==> src/rtl/pingpong_pkg.sv <==
// pingpong_pkg: shared bank constants, bank-index type and parity helper for the ping-pong buffer.
package pingpong_pkg;
    localparam int NUM_BANKS = 2;
    typedef logic bank_t;
    function automatic logic parity(input logic [63:0] d);
        return ^d;
    endfunction
endpackage

==> src/rtl/pingpong_bank_ram.sv <==
// pingpong_bank_ram: simple dual-port synchronous RAM, one write port and one registered read port.
module pingpong_bank_ram #(
    parameter int W      = 17,
    parameter int ADDR_W = 6
) (
    input  logic              CLK,
    input  logic              RST_N,
    input  logic              we,
    input  logic [ADDR_W-1:0] waddr,
    input  logic [W-1:0]      wdata,
    input  logic              re,
    input  logic [ADDR_W-1:0] raddr,
    output logic [W-1:0]      rdata
);
    logic [W-1:0] mem [2**ADDR_W];

    always_ff @(posedge CLK)
        if (we) mem[waddr] <= wdata;

    // Storage is never reset; only the read register is, so the output starts at zero.
    always_ff @(posedge CLK or negedge RST_N)
        if (!RST_N) rdata <= '0;
        else if (re) rdata <= mem[raddr];
endmodule

==> src/rtl/pingpong_buffer.sv <==
// pingpong_buffer: double-buffered sample store with per-bank commit/release ownership handshake.
// Define PINGPONG_PARITY_EN to store even parity per word and add the rd_parity_err output.
module pingpong_buffer
    import pingpong_pkg::*;
#(
    parameter int DATA_W = 17,
    parameter int ADDR_W = 6,
    parameter int DROP_W = 16
) (
    input  logic              CLK,
    input  logic              RST_N,
    input  logic              wr_en,
    input  logic [ADDR_W-1:0] wr_addr,
    input  logic [DATA_W-1:0] wr_data,
    input  logic              wr_commit,
    output logic              wr_ready,
    input  logic              rd_en,
    input  logic [ADDR_W-1:0] rd_addr,
    output logic [DATA_W-1:0] rd_data,
    output logic              rd_valid,
    output logic              rd_bank_valid,
    input  logic              rd_release,
    output logic              wr_sel,
    output logic              rd_sel,
`ifdef PINGPONG_PARITY_EN
    output logic              rd_parity_err,
`endif
    output logic [DROP_W-1:0] drop_cnt
);
`ifdef PINGPONG_PARITY_EN
    localparam int MEM_W = DATA_W + 1;
`else
    localparam int MEM_W = DATA_W;
`endif

    logic [NUM_BANKS-1:0] full, full_nx;
    logic [MEM_W-1:0]     wword, q0, q1, qsel;
    bank_t                rd_src;
    logic                 wr_acc, commit, rd_acc, release_ok, drop;

    assign wr_ready      = !full[wr_sel];
    assign rd_bank_valid = full[rd_sel];
    assign wr_acc        = wr_en && wr_ready;
    assign commit        = wr_commit && wr_ready;
    assign rd_acc        = rd_en && rd_bank_valid;
    assign release_ok    = rd_release && rd_bank_valid;
    assign drop          = (wr_en || wr_commit) && !wr_ready;

`ifdef PINGPONG_PARITY_EN
    assign wword         = {parity(64'(wr_data)), wr_data};
    assign rd_parity_err = ^qsel;
`else
    assign wword         = wr_data;
`endif

    pingpong_bank_ram #(.W(MEM_W), .ADDR_W(ADDR_W)) u_ram0 (
        .CLK(CLK), .RST_N(RST_N),
        .we(wr_acc && wr_sel == 1'b0), .waddr(wr_addr), .wdata(wword),
        .re(rd_acc && rd_sel == 1'b0), .raddr(rd_addr), .rdata(q0)
    );

    pingpong_bank_ram #(.W(MEM_W), .ADDR_W(ADDR_W)) u_ram1 (
        .CLK(CLK), .RST_N(RST_N),
        .we(wr_acc && wr_sel == 1'b1), .waddr(wr_addr), .wdata(wword),
        .re(rd_acc && rd_sel == 1'b1), .raddr(rd_addr), .rdata(q1)
    );

    // Each RAM holds its last read word, so steering by the last-read bank keeps rd_data stable.
    assign qsel    = rd_src ? q1 : q0;
    assign rd_data = qsel[DATA_W-1:0];

    // Commit and release can only coincide on different banks, so both updates apply.
    always_comb begin
        full_nx = full;
        if (commit) full_nx[wr_sel] = 1'b1;
        if (release_ok) full_nx[rd_sel] = 1'b0;
    end

    always_ff @(posedge CLK or negedge RST_N)
        if (!RST_N) begin
            full     <= '0;
            wr_sel   <= 1'b0;
            rd_sel   <= 1'b0;
            rd_src   <= 1'b0;
            rd_valid <= 1'b0;
            drop_cnt <= '0;
        end else begin
            full     <= full_nx;
            wr_sel   <= commit ? !wr_sel : wr_sel;
            rd_sel   <= release_ok ? !rd_sel : rd_sel;
            rd_src   <= rd_acc ? rd_sel : rd_src;
            rd_valid <= rd_acc;
            drop_cnt <= (drop && drop_cnt != '1) ? drop_cnt + 1'b1 : drop_cnt;
        end
endmodule
==> config.mk <==
export PLATFORM = ihp-sg13g2
export DESIGN_NAME = pingpong_buffer
export DESIGN_NICKNAME = d
export VERILOG_FILES = /design/src/rtl/pingpong_pkg.sv /design/src/rtl/pingpong_bank_ram.sv /design/src/rtl/pingpong_buffer.sv
export SDC_FILE = /design/constraint.sdc
export NUM_CORES = 2
export LEC_CHECK = 0
export ABC_AREA = 1
export BUFFER_PORTS_ARGS = -buffer_cell sg13g2_buf_2
export CAP_MARGIN = 30
export CORE_ASPECT_RATIO = 1.4
export CORE_MARGIN = 20
export CORE_UTILIZATION = 50
export CTS_BUF_LIST = sg13g2_buf_8
export DETAILED_ROUTE_END_ITERATION = 7
export PLACE_DENSITY = 0.75
export SYNTH_ARGS = -nofsm -noshare
export SYNTH_HDL_FRONTEND = slang
export SYNTH_SLANG_ARGS = --single-unit
==> constraint.sdc <==
create_clock -name CLK -period 2.5 [get_ports CLK]
set_clock_uncertainty 0.1 [all_clocks]
set_input_delay 0.25 -clock CLK [delete_from_list [all_inputs] [get_ports CLK]]
set_output_delay 0.25 -clock CLK [all_outputs]
set_load 0.1 [all_outputs]
==> ihp-sg13g2_excerpts/config.mk <==
# Some lines of ihp-sg13g2/config.mk
# The design's config.mk overrides what is set with ?=.
export DONT_USE_CELLS += \
sg13g2_lgcp_1 \
sg13g2_sighold \
sg13g2_slgcp_1 \
sg13g2_dfrbp_2
export CORE_MARGIN ?= 17.5
export PLACE_DENSITY ?= 0.65
export MIN_ROUTING_LAYER    ?= Metal2
export MAX_ROUTING_LAYER    ?= Metal5
==> ihp-sg13g2_excerpts/tech.lef <==
# Some lines of ihp-sg13g2/lef/sg13g2_tech.lef
LAYER Metal2
  TYPE ROUTING ;
  DIRECTION VERTICAL ;
  PITCH 0.48 ;
  WIDTH 0.20 ;
END Metal2
LAYER Metal3
  TYPE ROUTING ;
  DIRECTION HORIZONTAL ;
  PITCH 0.42 ;
  WIDTH 0.20 ;
END Metal3
LAYER Metal4
  TYPE ROUTING ;
  DIRECTION VERTICAL ;
  PITCH 0.48 ;
  WIDTH 0.20 ;
END Metal4
LAYER Metal5
  TYPE ROUTING ;
  DIRECTION HORIZONTAL ;
  PITCH 0.42 ;
  WIDTH 0.20 ;
END Metal5
# Some lines of ihp-sg13g2/lef/sg13g2_stdcell.lef
SITE CoreSite
  CLASS CORE ;
  SIZE 0.48 BY 3.78 ;
END CoreSite
==> ihp-sg13g2_excerpts/setRC.tcl <==
# Some lines of ihp-sg13g2/setRC.tcl
# Resistance in kohm and capacitance in pF, per um of wire. Final timing uses extracted values instead.
set_layer_rc -layer Metal2 -resistance 2.53519E-03 -capacitance 1.69121E-04
set_layer_rc -layer Metal3 -resistance 1.54329E-03 -capacitance 1.82832E-04
set_layer_rc -layer Metal4 -resistance 6.31424E-04 -capacitance 1.66454E-04
set_layer_rc -layer Metal5 -resistance 6.84051E-04 -capacitance 8.57431E-05
set_wire_rc -signal -resistance 2.07259E-03 -capacitance 1.73072E-04
set_wire_rc -clock -resistance 2.48603E-03 -capacitance 1.44812E-04
==> ihp-sg13g2_excerpts/cells.lib <==
/* Excerpt of the cell library that the flow read, with its values unchanged. It holds, for a
   selection of cell families, the type with the most total area after synthesis. Some cells of the
   worst setup path after layout are included. Some of that path's arcs have their delay table, in
   full. Other cells, attributes and tables are omitted. */
/* ihp-sg13g2/lib/sg13g2_stdcell_typ_1p20V_25C.lib */
library (sg13g2_stdcell_typ_1p20V_25C) {
  delay_model : table_lookup;
  capacitive_load_unit (1,pf);
  leakage_power_unit : "1pW";
  time_unit : "1ns";
  voltage_unit : "1V";
  nom_temperature : 25;
  nom_voltage : 1.2;
  operating_conditions (sg13g2_stdcell_typ_1p20V_25C) {
    process : 1;
    temperature : 25;
    voltage : 1.2;
  }
  lu_table_template (TIMING_DELAY_7x7ds1) {
    variable_1 : input_net_transition;
    variable_2 : total_output_net_capacitance;
  }
  cell (sg13g2_a21oi_1) {
    area : 9.072;
    pin (Y) {
      direction : "output";
      function : "!((A1*A2)+B1)";
      timing () {
        related_pin : "A2";
        timing_sense : negative_unate;
        timing_type : combinational;
        cell_rise (TIMING_DELAY_7x7ds1) {
          index_1 ("0.0186, 0.0966, 0.174, 0.3294, 0.6408, 1.263, 2.5074");
          index_2 ("0.001, 0.0234, 0.039, 0.0648, 0.108, 0.18, 0.3");
          values ( \
            "0.0549455, 0.186451, 0.276798, 0.42621, 0.675843, 1.09195, 1.7847", \
            "0.0831245, 0.219637, 0.310125, 0.459486, 0.709508, 1.12567, 1.81979", \
            "0.100136, 0.247476, 0.338835, 0.488364, 0.738427, 1.15533, 1.84734", \
            "0.12236, 0.296557, 0.393826, 0.546295, 0.796906, 1.21322, 1.90683", \
            "0.149599, 0.375366, 0.487611, 0.654506, 0.914106, 1.33362, 2.02739", \
            "0.180584, 0.486707, 0.627909, 0.826543, 1.11728, 1.56075, 2.26428", \
            "0.221985, 0.635455, 0.826465, 1.08257, 1.43728, 1.94731, 2.70578" \
          );
        }
      }
    }
    pin (A1) {
      direction : "input";
      capacitance : 0.00301392;
    }
    pin (A2) {
      direction : "input";
      capacitance : 0.00304949;
    }
    pin (B1) {
      direction : "input";
      capacitance : 0.00287829;
    }
  }
  cell (sg13g2_buf_2) {
    area : 9.072;
    pin (X) {
      direction : "output";
      function : "A";
      timing () {
        related_pin : "A";
        timing_sense : positive_unate;
        timing_type : combinational;
        cell_rise (TIMING_DELAY_7x7ds1) {
          index_1 ("0.0186, 0.0966, 0.174, 0.3294, 0.6408, 1.263, 2.5074");
          index_2 ("0.001, 0.0468, 0.078, 0.1296, 0.216, 0.36, 0.6");
          values ( \
            "0.0560683, 0.126202, 0.169967, 0.241918, 0.362315, 0.562233, 0.895548", \
            "0.0935084, 0.164723, 0.20844, 0.280341, 0.400506, 0.601202, 0.934418", \
            "0.117733, 0.190429, 0.234213, 0.306203, 0.42641, 0.626761, 0.960431", \
            "0.152792, 0.229717, 0.272788, 0.344359, 0.46425, 0.664215, 0.997503", \
            "0.200937, 0.287749, 0.330368, 0.401223, 0.520785, 0.719891, 1.05289", \
            "0.26609, 0.368462, 0.411913, 0.48229, 0.601108, 0.800279, 1.13212", \
            "0.354724, 0.48041, 0.528316, 0.600564, 0.719995, 0.917843, 1.24889" \
          );
        }
      }
    }
    pin (A) {
      direction : "input";
      capacitance : 0.00261926;
    }
  }
  cell (sg13g2_dfrbpq_1) {
    area : 48.9888;
    cell_leakage_power : 510.516;
    pin (Q) {
      direction : "output";
      function : "IQ";
    }
    pin (CLK) {
      direction : "input";
      capacitance : 0.00276968;
    }
    pin (D) {
      direction : "input";
      capacitance : 0.00141962;
    }
    pin (RESET_B) {
      direction : "input";
      capacitance : 0.00508666;
    }
    ff (IQ,IQN) {
      clear : "RESET_B'";
      clocked_on : "CLK";
      next_state : "D";
    }
  }
  cell (sg13g2_nand2_1) {
    area : 7.2576;
    cell_leakage_power : 81.2456;
    pin (Y) {
      direction : "output";
      function : "!(A*B)";
    }
    pin (A) {
      direction : "input";
      capacitance : 0.00288593;
    }
    pin (B) {
      direction : "input";
      capacitance : 0.00297812;
    }
  }
  cell (sg13g2_o21ai_1) {
    area : 9.072;
    cell_leakage_power : 126.64;
    pin (Y) {
      direction : "output";
      function : "!((A1+A2)*B1)";
    }
    pin (A1) {
      direction : "input";
      capacitance : 0.00337155;
    }
    pin (A2) {
      direction : "input";
      capacitance : 0.0033406;
    }
    pin (B1) {
      direction : "input";
      capacitance : 0.00320963;
    }
  }
}
; Yosys cells after proc, flatten, opt, wreduce, memory -nomap -nowiden
; Memory sizes are Yosys's and may differ from the RTL's. A register that Yosys moved wholly into a read port is not among the register bits.
; Cells that the tools add are included.
[classes]
n_addsub = 1
muxes = 15
reduce_logical = 18
eq_ne = 1
order_cmp = 4
bitwise = 5
[ops]
columns = op, n
row1 = $mux W17, 1
row2 = $add A16 B1 Y16 const B, 1
row3 = $ne A16 B16 Y1 const B, 1
row4 = $logic_and A1 B1 Y1, 12
row5 = $mux W1, 10
row6 = $logic_not A1 Y1, 5
row7 = $lt A1 B2 Y1 const B, 2
row8 = $mux W2, 2
row9 = $and A2 B2 Y2, 1
row10 = $demux W1 S1, 2
row11 = $ge A1 B1 Y1 const B, 2
row12 = $not A1 Y1, 2
row13 = $not A2 Y2, 1
row14 = $or A2 B2 Y2, 1
row15 = $logic_or A1 B1 Y1, 1
[totals]
ramBits = 2176
in_bits = 35
regBits = 22
n_memories = 2
word_cells = 52
out_inout_bits = 38
[memory_table]
columns = name, depth, width, rd, rd_clocked_by_memory_dff, write_ports, line_no
row1 = u_ram0.mem, 64, 17, 1, 1, 1, pingpong_bank_ram.sv:15  ; logic [W-1:0] mem [2**ADDR_W];
row2 = u_ram1.mem, 64, 17, 1, 1, 1, pingpong_bank_ram.sv:15

; Depth between registers and ports, before layout
[depth]
ltp_word = 8
depth_mapped = 15
mapped_depth_nobuf = 11

; Cells and area by module
; From an unflattened synthesis, not the netlist that was laid out.
[unflattened]
hier_cells = 13189
hier_area_um2 = 209955.1
[modules_own_cells]
columns = mod, area_per_inst_um2, seq_area_each_um2, cells_each, instances
row1 = pingpong_bank_ram, 103760.1, 54132.6, 6515, 2
row2 = pingpong_buffer, 2434.9, 1077.8, 159, 1

; Worst setup path after synthesis
; No wires, ideal clock.
[synth_timing]
kind = register to register
from = reg drop_cnt[0]
to = reg drop_cnt[11]
setup_ns = 0.118
arrival_ns = 1.825
synth_period_minus_slack_ns = 2.043
stages_incl_launch_ff = 16
required_time_ns = 2.282
setup_slack_ns = 0.457
n_path_buf = 5
path_cell_list = dfrbpq_1 > buf_8 > nand2_2 > nor3_2 > nand4_1 > buf_2 > nor3_2 > nand4_1 > buf_4 > nor3_2 > nand3_1 > buf_4 > buf_8 > nand2_2 > nand2_2 > nand2_1
[synth_via]
elab_chain_len = 2
elab_cells_between_ends = 3
cone_classes = 1 x add/sub / 1 x eq/ne / 1 x reduce/logical
[synth_rtl]
columns = item, line_no
row1 = start: declaration, pingpong_buffer.sv:28  ; output logic [DROP_W-1:0] drop_cnt
row2 = start signal: assignment, pingpong_buffer.sv:93  ; drop_cnt <= (drop && drop_cnt != '1) ? drop_cnt + 1'b1 : drop_cnt;
row3 = "parallel branches: the longest is 2 deep, another holds $add A16 B1 Y16", --
; Several ways; the timed one is not identified.
; A chain may end at the register's enable or synchronous reset.

; Use of the excerpt's cells after synthesis
[synth_cell_usage]
columns = cell_type, n, total_area_um2
row1 = dfrbpq_1, 2232, 109343.0
row2 = o21ai_1, 2989, 27116.2
row3 = nand2_1, 2796, 20292.2
row4 = a21oi_1, 1042, 9453.0
row5 = buf_2, 699, 6341.3
row6 = other types (24), 2656, 22176.8
row7 = all cells, 12414, 194722.7

; Worst setup path after layout, arc by arc
; Loads are pin plus wire capacitance. Wire resistance can move a delay away from a plain table lookup.
[layout_launch]
kind = input to register
input_arrival_ns = 0.2500
[layout_arcs]
columns = cell_type, arc, edges, input_wire_delay_ns, input_slew_ns, fanout, load_pF, arc_delay_ns, out_arrival_ns
row1 = buf_2, A to X, rise to rise, 0.0001, 0.0001, 5, 0.0492, 0.1196, 0.3697
row2 = buf_8, A to X, rise to rise, 0.0019, 0.1069, 7, 0.1507, 0.1418, 0.5134
row3 = buf_8, A to X, rise to rise, 0.0266, 0.1040, 8, 0.0477, 0.1141, 0.6541
row4 = buf_2, A to X, rise to rise, 0.0000, 0.0390, 5, 0.0394, 0.1238, 0.7780
row5 = buf_1, A to X, rise to rise, 0.0012, 0.0891, 8, 0.0400, 0.1920, 0.9712
row6 = buf_1, A to X, rise to rise, 0.0003, 0.1679, 8, 0.0371, 0.2071, 1.1786
row7 = nor2_1, A to Y, rise to fall, 0.0006, 0.1570, 1, 0.0049, 0.0785, 1.2577
row8 = nor3_1, B to Y, fall to rise, 0.0000, 0.0505, 1, 0.0048, 0.1155, 1.3732
row9 = a21oi_1, B1 to Y, rise to fall, 0.0000, 0.1031, 1, 0.0048, 0.0582, 1.4315
row10 = nand2_1, A to Y, fall to rise, 0.0000, 0.0662, 1, 0.0105, 0.0684, 1.4999
row11 = nand3_1, A to Y, rise to fall, 0.0002, 0.0728, 1, 0.0190, 0.1776, 1.6776
row12 = nand3_1, A to Y, fall to rise, 0.0006, 0.1805, 1, 0.0135, 0.1213, 1.7995
row13 = nand3_1, C to Y, rise to fall, 0.0003, 0.0960, 1, 0.0056, 0.1118, 1.9116
row14 = buf_4, A to X, fall to fall, 0.0001, 0.0834, 1, 0.0189, 0.1059, 2.0175
row15 = a21oi_1, A2 to Y, fall to rise, 0.0007, 0.0305, 1, 0.0031, 0.0715, 2.0898
row16 = dlygate4sd3_1, A to X, rise to rise, 0.0000, 0.0546, 1, 0.0030, 0.3706, 2.4603
[layout_path_end]
arrival_ns = 2.4604
required_time_ns = 2.7850
setup_slack_ns = 0.3246

==> impl_metrics.toml <==
[status]
status = "complete, no violations"

[finish]
finish.net_count = 16000
drive_above_1_share_pct = 7.10
stdcell_count = 16000
n_fill_cell = 20700
syn_to_final_growth_pct = 17.7

[global_route]
antenna_found_initial = 18
grt_max_degree = 9
first_global_vias = 91600
grt_overflow = 0
grt_pass1_wl_mm = 701
grt_use_total_pct = 13.5

[floorplanning]
nWellTaps = 0
rows = 194
core_area_um2 = 386000
io_pins = 73
fp.dieArea_um2 = 442000
die_w_um = 567
dieHeight_um = 778
initial_core_util_pct = 50.4

[yosys]
synth_warnings = 1
yosysMostFrequentCell = "o21ai_1"
ys_types = 29
syn_area_um2 = 195000
yosysTopAreaCellShare_pct = 56.2
synth_area_leaders = "dfrbpq_1 (56%), o21ai_1 (14%), nand2_1 (10%), a21oi_1 (4.9%), buf_2 (3.3%)"
seq_area_frac_synth_pct = 56.2
syn-mean-instance-area_um2 = 15.7
yosys.area.top_type = "dfrbpq_1"
syn-instance-count = 12400
synthTopCellsByCount = "o21ai_1 (2989), nand2_1 (2796), dfrbpq_1 (2232)"
ys_ff_latch = 2232
synth_flop_cell = "dfrbpq_1"

[drt]
wl_metal4_mm = 47.7
first_pass_iters = 5
ant_nets = 0
wl_metal2_mm = 241
drc = 0
post_drt_via_cell_ratio = 6.21
top_layer = "Metal5"
wl_per_cell_um = 30.3
vias = 99200
initialDrtViolationCount = 8003
wl_metal3_mm = 194
wl_mm = 484

[power]
vdd_drop_max_mv = 19.8
powerDensity_nw_per_um2 = 372
cellLeakagePower_uw = 10.9

[worst_setup_path]
cp_slowest_cell = "dlygate4sd3_1"
slowest_delay_ps = 370
crit_path_end_kind = "register"
path_delay_family = "buffers and inverters"
crit_fanout = 8
worstPathArrival_ps = 2460
worstSetupStartpointType = "primary input"
cpMostUsedCell = "nand3_1"
worst_r2r_startpoint = "drop_cnt[0]"
crit_buf_inv = 8
crit_start = "rd_addr[2]"
worstPathRequired_ps = 2790
path_cells = "buf_2 -> buf_8 -> buf_8 -> buf_2 -> buf_1 -> buf_1 -> nor2_1 -> nor3_1 -> a21oi_1 -> nand2_1 -> nand3_1 -> nand3_1 -> nand3_1 -> buf_4 -> a21oi_1 -> dlygate4sd3_1"
crit_type = "in -> reg"

[placed_design]
dp_hpwl_mm = 379
gp_congestion = 0.501
portBuffers = 72
place_inst = 15600

[cts]
cts_tree = "done"
cts_made_buffers = 353
h-tree-depth = 6
cts-root-buf = "buf_8"
clk_latency_ps = 500
worst_setup_hold_path_clk_slew_ps = 30
cts_sinks = 2232
clock_path_buffers = 4

[sta]
max_freq_mhz = 460
worst_hold_slack_ps = 134
rsz0062_at_grt = "false"
slew_violations = 0
period_minus_slack_ps = 2180
slew_headroom_pct = 70.0
worstMarginPinSlew_ps = 751
drv_fanout = 0
setup_viol = 0
finalCritPeriodShare_pct = 87.0
hold_violations = 0

[worst_hold_path]
holdCritStartpoint = "wr_data[5]"
min_path_type = "in -> reg"

[job]
maxCapViolCount = 0
==> per-layer routing <==
layer	GRT usage, %	vias to the layer above
Metal5	0	-
Metal4	1.55	110
Metal3	19.7	5002
Metal2	34.4	45900
Metal1	-	48100
==> area by class of cell <==
type	instances	area (µm²)	area share, %
tie cells	2176	15800	6.89
clock buffers	394	9290	4.05
flip-flops and latches	2232	109000	47.7
repair buffers	2291	20400	8.91
diodes	1	5.44	0.00237
clock inverters	1	10.9	0.00475
multi-input cells	8338	71500	31.2
inverters	531	2890	1.26
==> metrics by stage <==
stage	instance area [µm²]	total power (µW)	TNS (ps)	setup slack [ps]	utilization [%]
finish	229000	85300	0	325	59.3
global placement	220000	64200	0	35.3	56.9
detailed placement	220000	64500	-16.5	-16.5	56.9
floorplan	211000	61200	0	457	-
CTS	229000	84900	0	390	59.3
global route	229000	87500	0	186	59.3
==> flip-flops by register name, indices dropped and copies added (netlist names) <==
name / flops
u_ram0.mem: 1088
rd_src: 1
u_ram0.rdata: 17
rd_valid: 1
rd_sel: 1
wr_sel: 1
full: 2
u_ram1.rdata: 17
drop_cnt: 16
u_ram1.mem: 1088
==> what timing repair did <==
| item | in CTS | in global routing |
|---|---|---|
| hold buffers | 8 | 0 |
| resized for setup | 0 | 0 |
| hold endpoints to repair | 15 | 0 |
| setup buffers | 0 | 0 |
==> kinds of logic after synthesis <==
group / count (synthesis) / share of synthesized area, %
xor+xnor: 4 / 0.0298
simple gates: 4050 / 16.2
other cells: 1 / 0.00373
flops: 2232 / 56.2
buf+inv: 1843 / 7.13
mux: 10 / 0.0932
compound gates: 4274 / 20.4
==> final timing paths <==
check                                    end  slack, ps  cells past startpoint
setup / recovery             u_ram0.rdata[1]        320                     16
hold / removal             u_ram0.mem[38][5]        130                      5
setup reg to reg                 drop_cnt[4]        380                     11
hold reg to reg            u_ram1.mem[53][0]        190                      2
max in group asynchronous    u_ram1.rdata[5]       1320                      4
min in group asynchronous           rd_valid        230                      2
==> layout by cell type (no fill, tap or decap) <==
| cell | n |
|---|---|
| or2_1 | 1 |
| o21ai_1 | 2989 |
| inv_2 | 1 |
| inv_4 | 1 |
| nor2_1 | 183 |
| inv_1 | 530 |
| nand2_1 | 2796 |
| a21o_1 | 184 |
| buf_8 | 501 |
| a221oi_1 | 44 |
| nand4_1 | 2 |
| buf_16 | 3 |
| dfrbpq_1 | 2232 |
| nor3_2 | 3 |
| a21oi_1 | 1042 |
| nor3_1 | 91 |
| and3_1 | 13 |
| xor2_1 | 2 |
| nand3b_1 | 26 |
| nand2_2 | 20 |
| mux2_1 | 10 |
| and2_1 | 4 |
| a22oi_1 | 15 |
| xnor2_1 | 2 |
| nand2b_1 | 190 |
| buf_2 | 462 |
| antennanp | 1 |
| nand3_1 | 599 |
| nor2b_1 | 122 |
| dlygate4sd3_1 | 8 |
| buf_1 | 1569 |
| tiehi | 2176 |
| buf_4 | 142 |
==> tightest hold or removal path: cells and delay by family <==
kind / cells / cell delay, ps
buffers and inverters: 4 / 370
AO/OA/AOI/OAI: 1 / 60
==> where the power goes <==
group	internal (µW)	switching [µW]	total [µW]
Combinational	2770	5910	8680
Clock	11600	9420	21000
Sequential	54000	1610	55600
(Power assumes the default switching activity.)
